[config.mk]
export PLATFORM = ihp-sg13g2
export DESIGN_NAME = alk_shfseq_flat
export DESIGN_NICKNAME = d
export VERILOG_FILES = /design/src/rtl/alk_pkg.sv /design/src/rtl/alk_shfseq_if.sv /design/src/rtl/alk_shfdec.sv /design/src/rtl/alk_shfseq.sv /design/src/flat_wrapper.sv
export SDC_FILE = /design/constraint.sdc
export NUM_CORES = 1
export LEC_CHECK = 0
export BUFFER_PORTS_ARGS = -buffer_cell sg13g2_buf_1
export CAP_MARGIN = 15
export CORE_MARGIN = 22
export CORE_UTILIZATION = 46
export CTS_CLUSTER_DIAMETER = 80
export DETAILED_ROUTE_END_ITERATION = 7
export PLACE_DENSITY = 0.73
export SLEW_MARGIN = 20
export SYNTH_ARGS = -nofsm -noshare
export SYNTH_HDL_FRONTEND = slang
export SYNTH_SLANG_ARGS = --single-unit
export TNS_END_PERCENT = 10
[constraint.sdc]
create_clock -name clk_h -period 1.9 [get_ports clk_h]
set_input_delay 0.38 -clock clk_h [delete_from_list [all_inputs] [get_ports clk_h]]
set_output_delay 0.38 -clock clk_h [all_outputs]
set_load 0.01 [all_outputs]
[src/rtl/alk_pkg.sv]
// Shared types for the ALUSHF shift sequencer: op codes, FSM states, fill sources.
// Latency: none (types and constants only).
// Backpressure: not applicable.
package alk_pkg;

    // ALUSHF micro-op codes, encoded exactly as they appear on alushf_h
    typedef enum logic [2:0] {
        OP_NOP = 3'b000,
        OP_SL1 = 3'b001,
        OP_SL0 = 3'b010,
        OP_ROT = 3'b011,
        OP_SR0 = 3'b100,
        OP_SR1 = 3'b101,
        OP_ASR = 3'b110,
        OP_RSV = 3'b111
    } alushf_e;

    typedef enum logic [1:0] {
        ST_IDLE  = 2'd0,
        ST_SHIFT = 2'd1,
        ST_DONE  = 2'd2
    } state_e;

    // Bit shifted into the vacated end of A:Q on each step
    typedef enum logic [1:0] {
        FILL_ZERO = 2'd0,
        FILL_ONE  = 2'd1,
        FILL_AMSB = 2'd2
    } fill_e;

endpackage

[src/rtl/alk_shfseq_if.sv]
// Command/result bundle of the shift sequencer; master drives commands, slave is the sequencer.
// Latency: none (wires only).
// Backpressure: none; start_h is simply dropped while busy_h is high.
// Ports: start_h/alushf_h/count_h/a_in_h/q_in_h/abort_h toward the sequencer,
//        a_out_h/q_out_h/busy_h/done_h/err_h back to the master.
interface alk_shfseq_if #(
    parameter int WIDTH = 32,
    parameter int CNT_W = 6
);
    logic             start_h;
    logic [2:0]       alushf_h;
    logic [CNT_W-1:0] count_h;
    logic [WIDTH-1:0] a_in_h;
    logic [WIDTH-1:0] q_in_h;
    logic             abort_h;
    logic [WIDTH-1:0] a_out_h;
    logic [WIDTH-1:0] q_out_h;
    logic             busy_h;
    logic             done_h;
    logic             err_h;

    modport master (
        output start_h, alushf_h, count_h, a_in_h, q_in_h, abort_h,
        input  a_out_h, q_out_h, busy_h, done_h, err_h
    );

    modport slave (
        input  start_h, alushf_h, count_h, a_in_h, q_in_h, abort_h,
        output a_out_h, q_out_h, busy_h, done_h, err_h
    );
endinterface

[src/rtl/alk_shfdec.sv]
// Combinational ALUSHF decoder: direction, fill source, rotate enable, reserved flag.
// Latency: zero cycles (pure combinational).
// Backpressure: none.
// Ports: op in; dir_right, fill_sel, rot_en, rsv out.
// Build option: ALK_SHFSEQ_ROT_EN makes 011 a left rotate; without it 011 decodes as reserved.
module alk_shfdec
    import alk_pkg::*;
(
    input  alushf_e op,
    output logic    dir_right,
    output fill_e   fill_sel,
    output logic    rot_en,
    output logic    rsv
);

    always_comb begin
        dir_right = 1'b0;
        fill_sel  = FILL_ZERO;
        rot_en    = 1'b0;
        rsv       = 1'b0;
        case (op)
            OP_NOP: ;
            OP_SL1: fill_sel = FILL_ONE;
            OP_SL0: fill_sel = FILL_ZERO;
`ifdef ALK_SHFSEQ_ROT_EN
            OP_ROT: rot_en = 1'b1;
`else
            OP_ROT: rsv = 1'b1;
`endif
            OP_SR0: dir_right = 1'b1;
            OP_SR1: begin
                dir_right = 1'b1;
                fill_sel  = FILL_ONE;
            end
            OP_ASR: begin
                dir_right = 1'b1;
                fill_sel  = FILL_AMSB;
            end
            default: rsv = 1'b1;
        endcase
    end

endmodule

[src/rtl/alk_shfseq.sv]
// Multi-cycle A:Q shift sequencer: one bit step per SHIFT cycle, IDLE/SHIFT/DONE control.
// Latency: done_h count+1 cycles after the start edge; 1 cycle for NOP, reserved code or count 0.
// Backpressure: start_h ignored (not queued) unless the state is IDLE; abort_h cancels SHIFT.
// Ports: clk_h, reset_h (async active-high); bus = alk_shfseq_if.slave.
// Build option: ALK_SHFSEQ_ROT_EN enables op 011 as a left rotate of A:Q.
module alk_shfseq
    import alk_pkg::*;
#(
    parameter int WIDTH = 32,
    parameter int CNT_W = 6
) (
    input  logic         clk_h,
    input  logic         reset_h,
    alk_shfseq_if.slave  bus
);

    localparam int AQ_W = 2 * WIDTH;
    localparam logic [CNT_W-1:0] CNT_ONE = CNT_W'(1);

    state_e            state_q, state_d;
    logic [AQ_W-1:0]   aq_q, aq_step;
    logic [CNT_W-1:0]  cnt_q;
    alushf_e           op_q, dec_op;
    logic              dir_right, rot_en, rsv, fill_bit;
    fill_e             fill_sel;
    logic              load, step;

    // One decoder serves both phases: in IDLE it classifies the incoming
    // command, afterwards it decodes the captured op (also sourcing err_h in DONE).
    assign dec_op = (state_q == ST_IDLE) ? alushf_e'(bus.alushf_h) : op_q;

    alk_shfdec u_dec (
        .op        (dec_op),
        .dir_right (dir_right),
        .fill_sel  (fill_sel),
        .rot_en    (rot_en),
        .rsv       (rsv)
    );

    // A rotate feeds A[msb] into Q[0], the same bit ASR replicates into A[msb]
    always_comb begin
        fill_bit = 1'b0;
        if (rot_en) begin
            fill_bit = aq_q[AQ_W-1];
        end else begin
            case (fill_sel)
                FILL_ONE:  fill_bit = 1'b1;
                FILL_AMSB: fill_bit = aq_q[AQ_W-1];
                default:   fill_bit = 1'b0;
            endcase
        end
        aq_step = dir_right ? {fill_bit, aq_q[AQ_W-1:1]}
                            : {aq_q[AQ_W-2:0], fill_bit};
    end

    always_comb begin
        state_d = state_q;
        load    = 1'b0;
        step    = 1'b0;
        case (state_q)
            ST_IDLE: begin
                if (bus.start_h) begin
                    load = 1'b1;
                    if (bus.count_h == '0 || dec_op == OP_NOP || rsv) begin
                        state_d = ST_DONE;
                    end else begin
                        state_d = ST_SHIFT;
                    end
                end
            end
            ST_SHIFT: begin
                // The abort cycle still steps, so A:Q holds the partial result;
                // abort wins over the terminal step and suppresses DONE.
                step = 1'b1;
                if (bus.abort_h) begin
                    state_d = ST_IDLE;
                end else if (cnt_q == CNT_ONE) begin
                    state_d = ST_DONE;
                end
            end
            ST_DONE:  state_d = ST_IDLE;
            default:  state_d = ST_IDLE;
        endcase
    end

    always_ff @(posedge clk_h or posedge reset_h) begin
        if (reset_h) begin
            state_q <= ST_IDLE;
            aq_q    <= '0;
            cnt_q   <= '0;
            op_q    <= OP_NOP;
        end else begin
            state_q <= state_d;
            if (load) begin
                aq_q  <= {bus.a_in_h, bus.q_in_h};
                cnt_q <= bus.count_h;
                op_q  <= alushf_e'(bus.alushf_h);
            end else if (step) begin
                aq_q  <= aq_step;
                cnt_q <= cnt_q - CNT_ONE;
            end
        end
    end

    assign bus.a_out_h = aq_q[AQ_W-1:WIDTH];
    assign bus.q_out_h = aq_q[WIDTH-1:0];
    assign bus.busy_h  = (state_q != ST_IDLE);
    assign bus.done_h  = (state_q == ST_DONE);
    assign bus.err_h   = (state_q == ST_DONE) && rsv;

endmodule

[src/flat_wrapper.sv]
// flat-port wrapper written by rule: the top's interface ports become plain ports
module alk_shfseq_flat import alk_pkg::*;
#(
    parameter int WIDTH = 32,
    parameter int CNT_W = 6
)
  (clk_h, reset_h, bus_start_h, bus_alushf_h, bus_count_h, bus_a_in_h, bus_q_in_h, bus_abort_h, bus_a_out_h, bus_q_out_h, bus_busy_h, bus_done_h, bus_err_h);
  alk_shfseq_if #(.WIDTH(WIDTH), .CNT_W(CNT_W)) bus_i ();
  input  logic clk_h;
  input  logic reset_h;
  input wire logic [$bits(bus_i.start_h)-1:0] bus_start_h;
  input wire logic [$bits(bus_i.alushf_h)-1:0] bus_alushf_h;
  input wire logic [$bits(bus_i.count_h)-1:0] bus_count_h;
  input wire logic [$bits(bus_i.a_in_h)-1:0] bus_a_in_h;
  input wire logic [$bits(bus_i.q_in_h)-1:0] bus_q_in_h;
  input wire logic [$bits(bus_i.abort_h)-1:0] bus_abort_h;
  output wire logic [$bits(bus_i.a_out_h)-1:0] bus_a_out_h;
  output wire logic [$bits(bus_i.q_out_h)-1:0] bus_q_out_h;
  output wire logic [$bits(bus_i.busy_h)-1:0] bus_busy_h;
  output wire logic [$bits(bus_i.done_h)-1:0] bus_done_h;
  output wire logic [$bits(bus_i.err_h)-1:0] bus_err_h;
  assign bus_i.start_h = bus_start_h;
  assign bus_i.alushf_h = bus_alushf_h;
  assign bus_i.count_h = bus_count_h;
  assign bus_i.a_in_h = bus_a_in_h;
  assign bus_i.q_in_h = bus_q_in_h;
  assign bus_i.abort_h = bus_abort_h;
  assign bus_a_out_h = bus_i.a_out_h;
  assign bus_q_out_h = bus_i.q_out_h;
  assign bus_busy_h = bus_i.busy_h;
  assign bus_done_h = bus_i.done_h;
  assign bus_err_h = bus_i.err_h;
  alk_shfseq #(.WIDTH(WIDTH), .CNT_W(CNT_W)) u_core (.clk_h(clk_h), .reset_h(reset_h), .bus(bus_i));
endmodule
==> impl_metrics.toml <==
[outcome]
run_status = "finished with violations"
violations = "max-fanout violations"

[cts]
clk_pin_slew_ns = 0.03
postCtsSetupRepairBufs = 0
clock_latency_ns = 0.30
htreeDepth = 4
cts_sinks = 75
postCtsHoldBufs = 0
cts_buffer_depth = 2
tritoncts = "done"
cts_resized = 0
clock-root-buffer = "buf_8"
cts_buffers = 17

[grt]
grtUsageTotal = 0.0938
grt_pass1_wl_mm = 36.6
grt_pass1_vias = 5490
grt_max_degree = 17
grt-ovfl-total = 0
antenna_found_initial = 0

[critical_path]
cp.arrival_ns = 1.67
crit_type = "flip-flop to flip-flop"
start_kind = "flip-flop"
reg2reg_depth = 7
worstPathMaxFanout = 8
cpMostUsedCell = "buf_1"
crit_start = "u_core.state_q[0]"
path_cells = "buf_1 > nor2b_1 > buf_1 > buf_1 > and2_1 > nand3_1 > nand4_1"
end_kind = "flip-flop"
cp_top_family = "buffers and inverters"
critical_path_required_ns = 2.07
critPathMaxStageDelay_ns = 0.25
r2r-end = "u_core.aq_q[20]"
critPathCapture = "u_core.aq_q[20]"
crit_cells = 7
r2r-start = "u_core.state_q[0]"
crit_buf_inv = 3
rrSetupSlack_ns = 0.40
cp_slowest_cell = "nor2b_1"

[power]
seqPwrFrac = 0.421
p_leak_nw = 605
p_sw_w = 0.00299
power.density_nw_per_um2 = 797
comb_power_share = 0.372
clkPwrFrac = 0.207
sw_frac_of_total = 0.342
ir_drop_uv = 12200
p_int_w = 0.00575

[drt]
drtPass1Iterations = 4
dr_total_vias = 5493
drcViolationCount = 0
wl_mm = 23.9
ant_nets = 0
wl_per_cell_um = 28.2
drtIter0Drc = 362
via_per_inst = 6.48

[die]
floorplan.initialDensity = 0.466
die_x_um = 185
fp-row-count = 37
dieArea_um2 = 34400
core_area_um2 = 19700
die_h_um = 185
boundaryPins = 144
nWellTaps = 0

[synthesis]
yosysWarnings = 1
synth_xor_area_frac = 0.00158
yosys.area_share.simple = 0.331
yosys-mux-area-fraction = 0.0199
syn_avg_cell_area_um2 = 14.4
syn_nets = 716
synth_cells = 639
syn_area_um2 = 9200
ys_types = 30
yosysSeqAreaShare = 0.399
synth_comb_area_leader = "simple AND/OR/NAND/NOR gates"
synth_compound_area_frac = 0.144
ys.flop_type = "dfrbpq_1"
ys_ff_latch = 75

[timing]
finalMaxSlewViolations = 0
fin_hold_ws_ns = 0.257
fmax_ghz = 0.667
rsz0062_at_grt = "no"
worst_slack_ns = 0.402
slew_headroom = 0.838
setup_viol = 0
period_minus_slack_ns = 1.50
skew_ns = 0.00733
hold_viol = 0
drv_fanout = 1
post-route-period-util = 0.789
tns_ns = 0
tightest_slew_ns = 0.406

[finish]
nFillCells = 1150
final_util = 0.555
multi_input_area_um2 = 4570
antenna_cells = 0
drive_gt1_frac = 0.0366
ff_latch_area_um2 = 3670
fin_nets = 922
syn_to_final_growth_pct = 19.1
fin_area_um2 = 11000

[place]
dpl.hpwl_mm = 19.4
routabilityCongestion = 0.540
placedInstanceArea_um2 = 10200
dp_slack_ns = 0.397
io_buffers = 143

[hold_path]
whs_path_depth = 3
hold_path_class = "input pin to flip-flop"

[job]
maxCapViolations = 0
[metal layers]
layer	wire, µm	up-vias	global-route usage
Metal1	-	2743	-
Metal2	12200	2534	0.234
Metal3	10600	208	0.149
Metal4	999	8	0.00199
Metal5	39	-	0
[per-stage QoR]
step,power (W),instances
global route,0.00924,848
CTS,0.00875,848
finish,0.00874,848
floorplan,0.00603,639
detailed placement,0.00691,826
global placement,0.00683,826
[synth_stat cells (9+ instances only)]
cell / instances / share of area
nand3_1: 125 / 0.12
o21ai_1: 97 / 0.096
dfrbpq_1: 75 / 0.40
and2_1: 67 / 0.066
nand2_1: 62 / 0.049
a22oi_1: 34 / 0.040
nand4_1: 32 / 0.038
nand2b_1: 28 / 0.028
buf_1: 23 / 0.018
buf_2: 23 / 0.023
buf_4: 13 / 0.021
mux2_1: 9 / 0.018
[cell usage in the layout, fill, tap and decap left out, types with 6 or more instances in the layout]
cell type / n
nand2b_1: 28
and2_1: 67
mux2_1: 9
o21ai_1: 97
buf_1: 246
a22oi_1: 34
dfrbpq_1: 75
buf_2: 7
nand2_1: 62
nor3_1: 7
nand3_1: 125
a21oi_1: 6
nand4_1: 32
inv_1: 11
buf_16: 16
[cell families (layout without fill, tap and decap cells)]
group           count (synthesis)  after routing
simple gates                  338            338
compound gates                139            139
buf+inv                        76            285
mux                            10             10
xor+xnor                        1              1
flops                          75             75
[worst reg2reg max path: cells and delay by family (launching register included)]
kind / cells / stage delay, ns
and+or+nand+nor: 4 / 0.56
buffers and inverters: 3 / 0.59
DFF: 1 / 0.23
[worst min-delay path by stage]
stage                         start               to  slack [ns]
global route         bus_count_h[3]  u_core.cnt_q[3]        0.24
finish               bus_count_h[3]  u_core.cnt_q[3]        0.26
floorplan           u_core.cnt_q[4]  u_core.cnt_q[4]        0.31
CTS                  bus_count_h[3]  u_core.cnt_q[3]        0.25
global placement    u_core.cnt_q[4]  u_core.cnt_q[4]        0.32
detailed placement  u_core.aq_q[55]  u_core.aq_q[55]        0.33
[flip-flops by register name, indices dropped and copies added, names as in the netlist]
name	flops
u_core.aq_q	64
u_core.cnt_q	6
u_core.op_q	3
u_core.state_q	2
[power groups by stage]
stage	Clock [W]	Combinational (W)	Sequential, W
final	0.00181	0.00326	0.00368
after global routing	0.00189	0.00360	0.00375
after CTS	0.00183	0.00325	0.00367
after detailed placement	0	0.00322	0.00369
after global placement	0	0.00317	0.00366
after floorplan	0	0.00235	0.00368
[cell type report]
| type | instances | area share |
|---|---|---|
| multi-input combinational | 488 | 0.417 |
| sequential | 75 | 0.335 |
| timing repair buffer | 255 | 0.172 |
| clock buffer | 17 | 0.0684 |
| inverter | 8 | 0.00463 |
| clock inverter | 5 | 0.00248 |
Note: power is estimated with default switching activity, not from simulation.
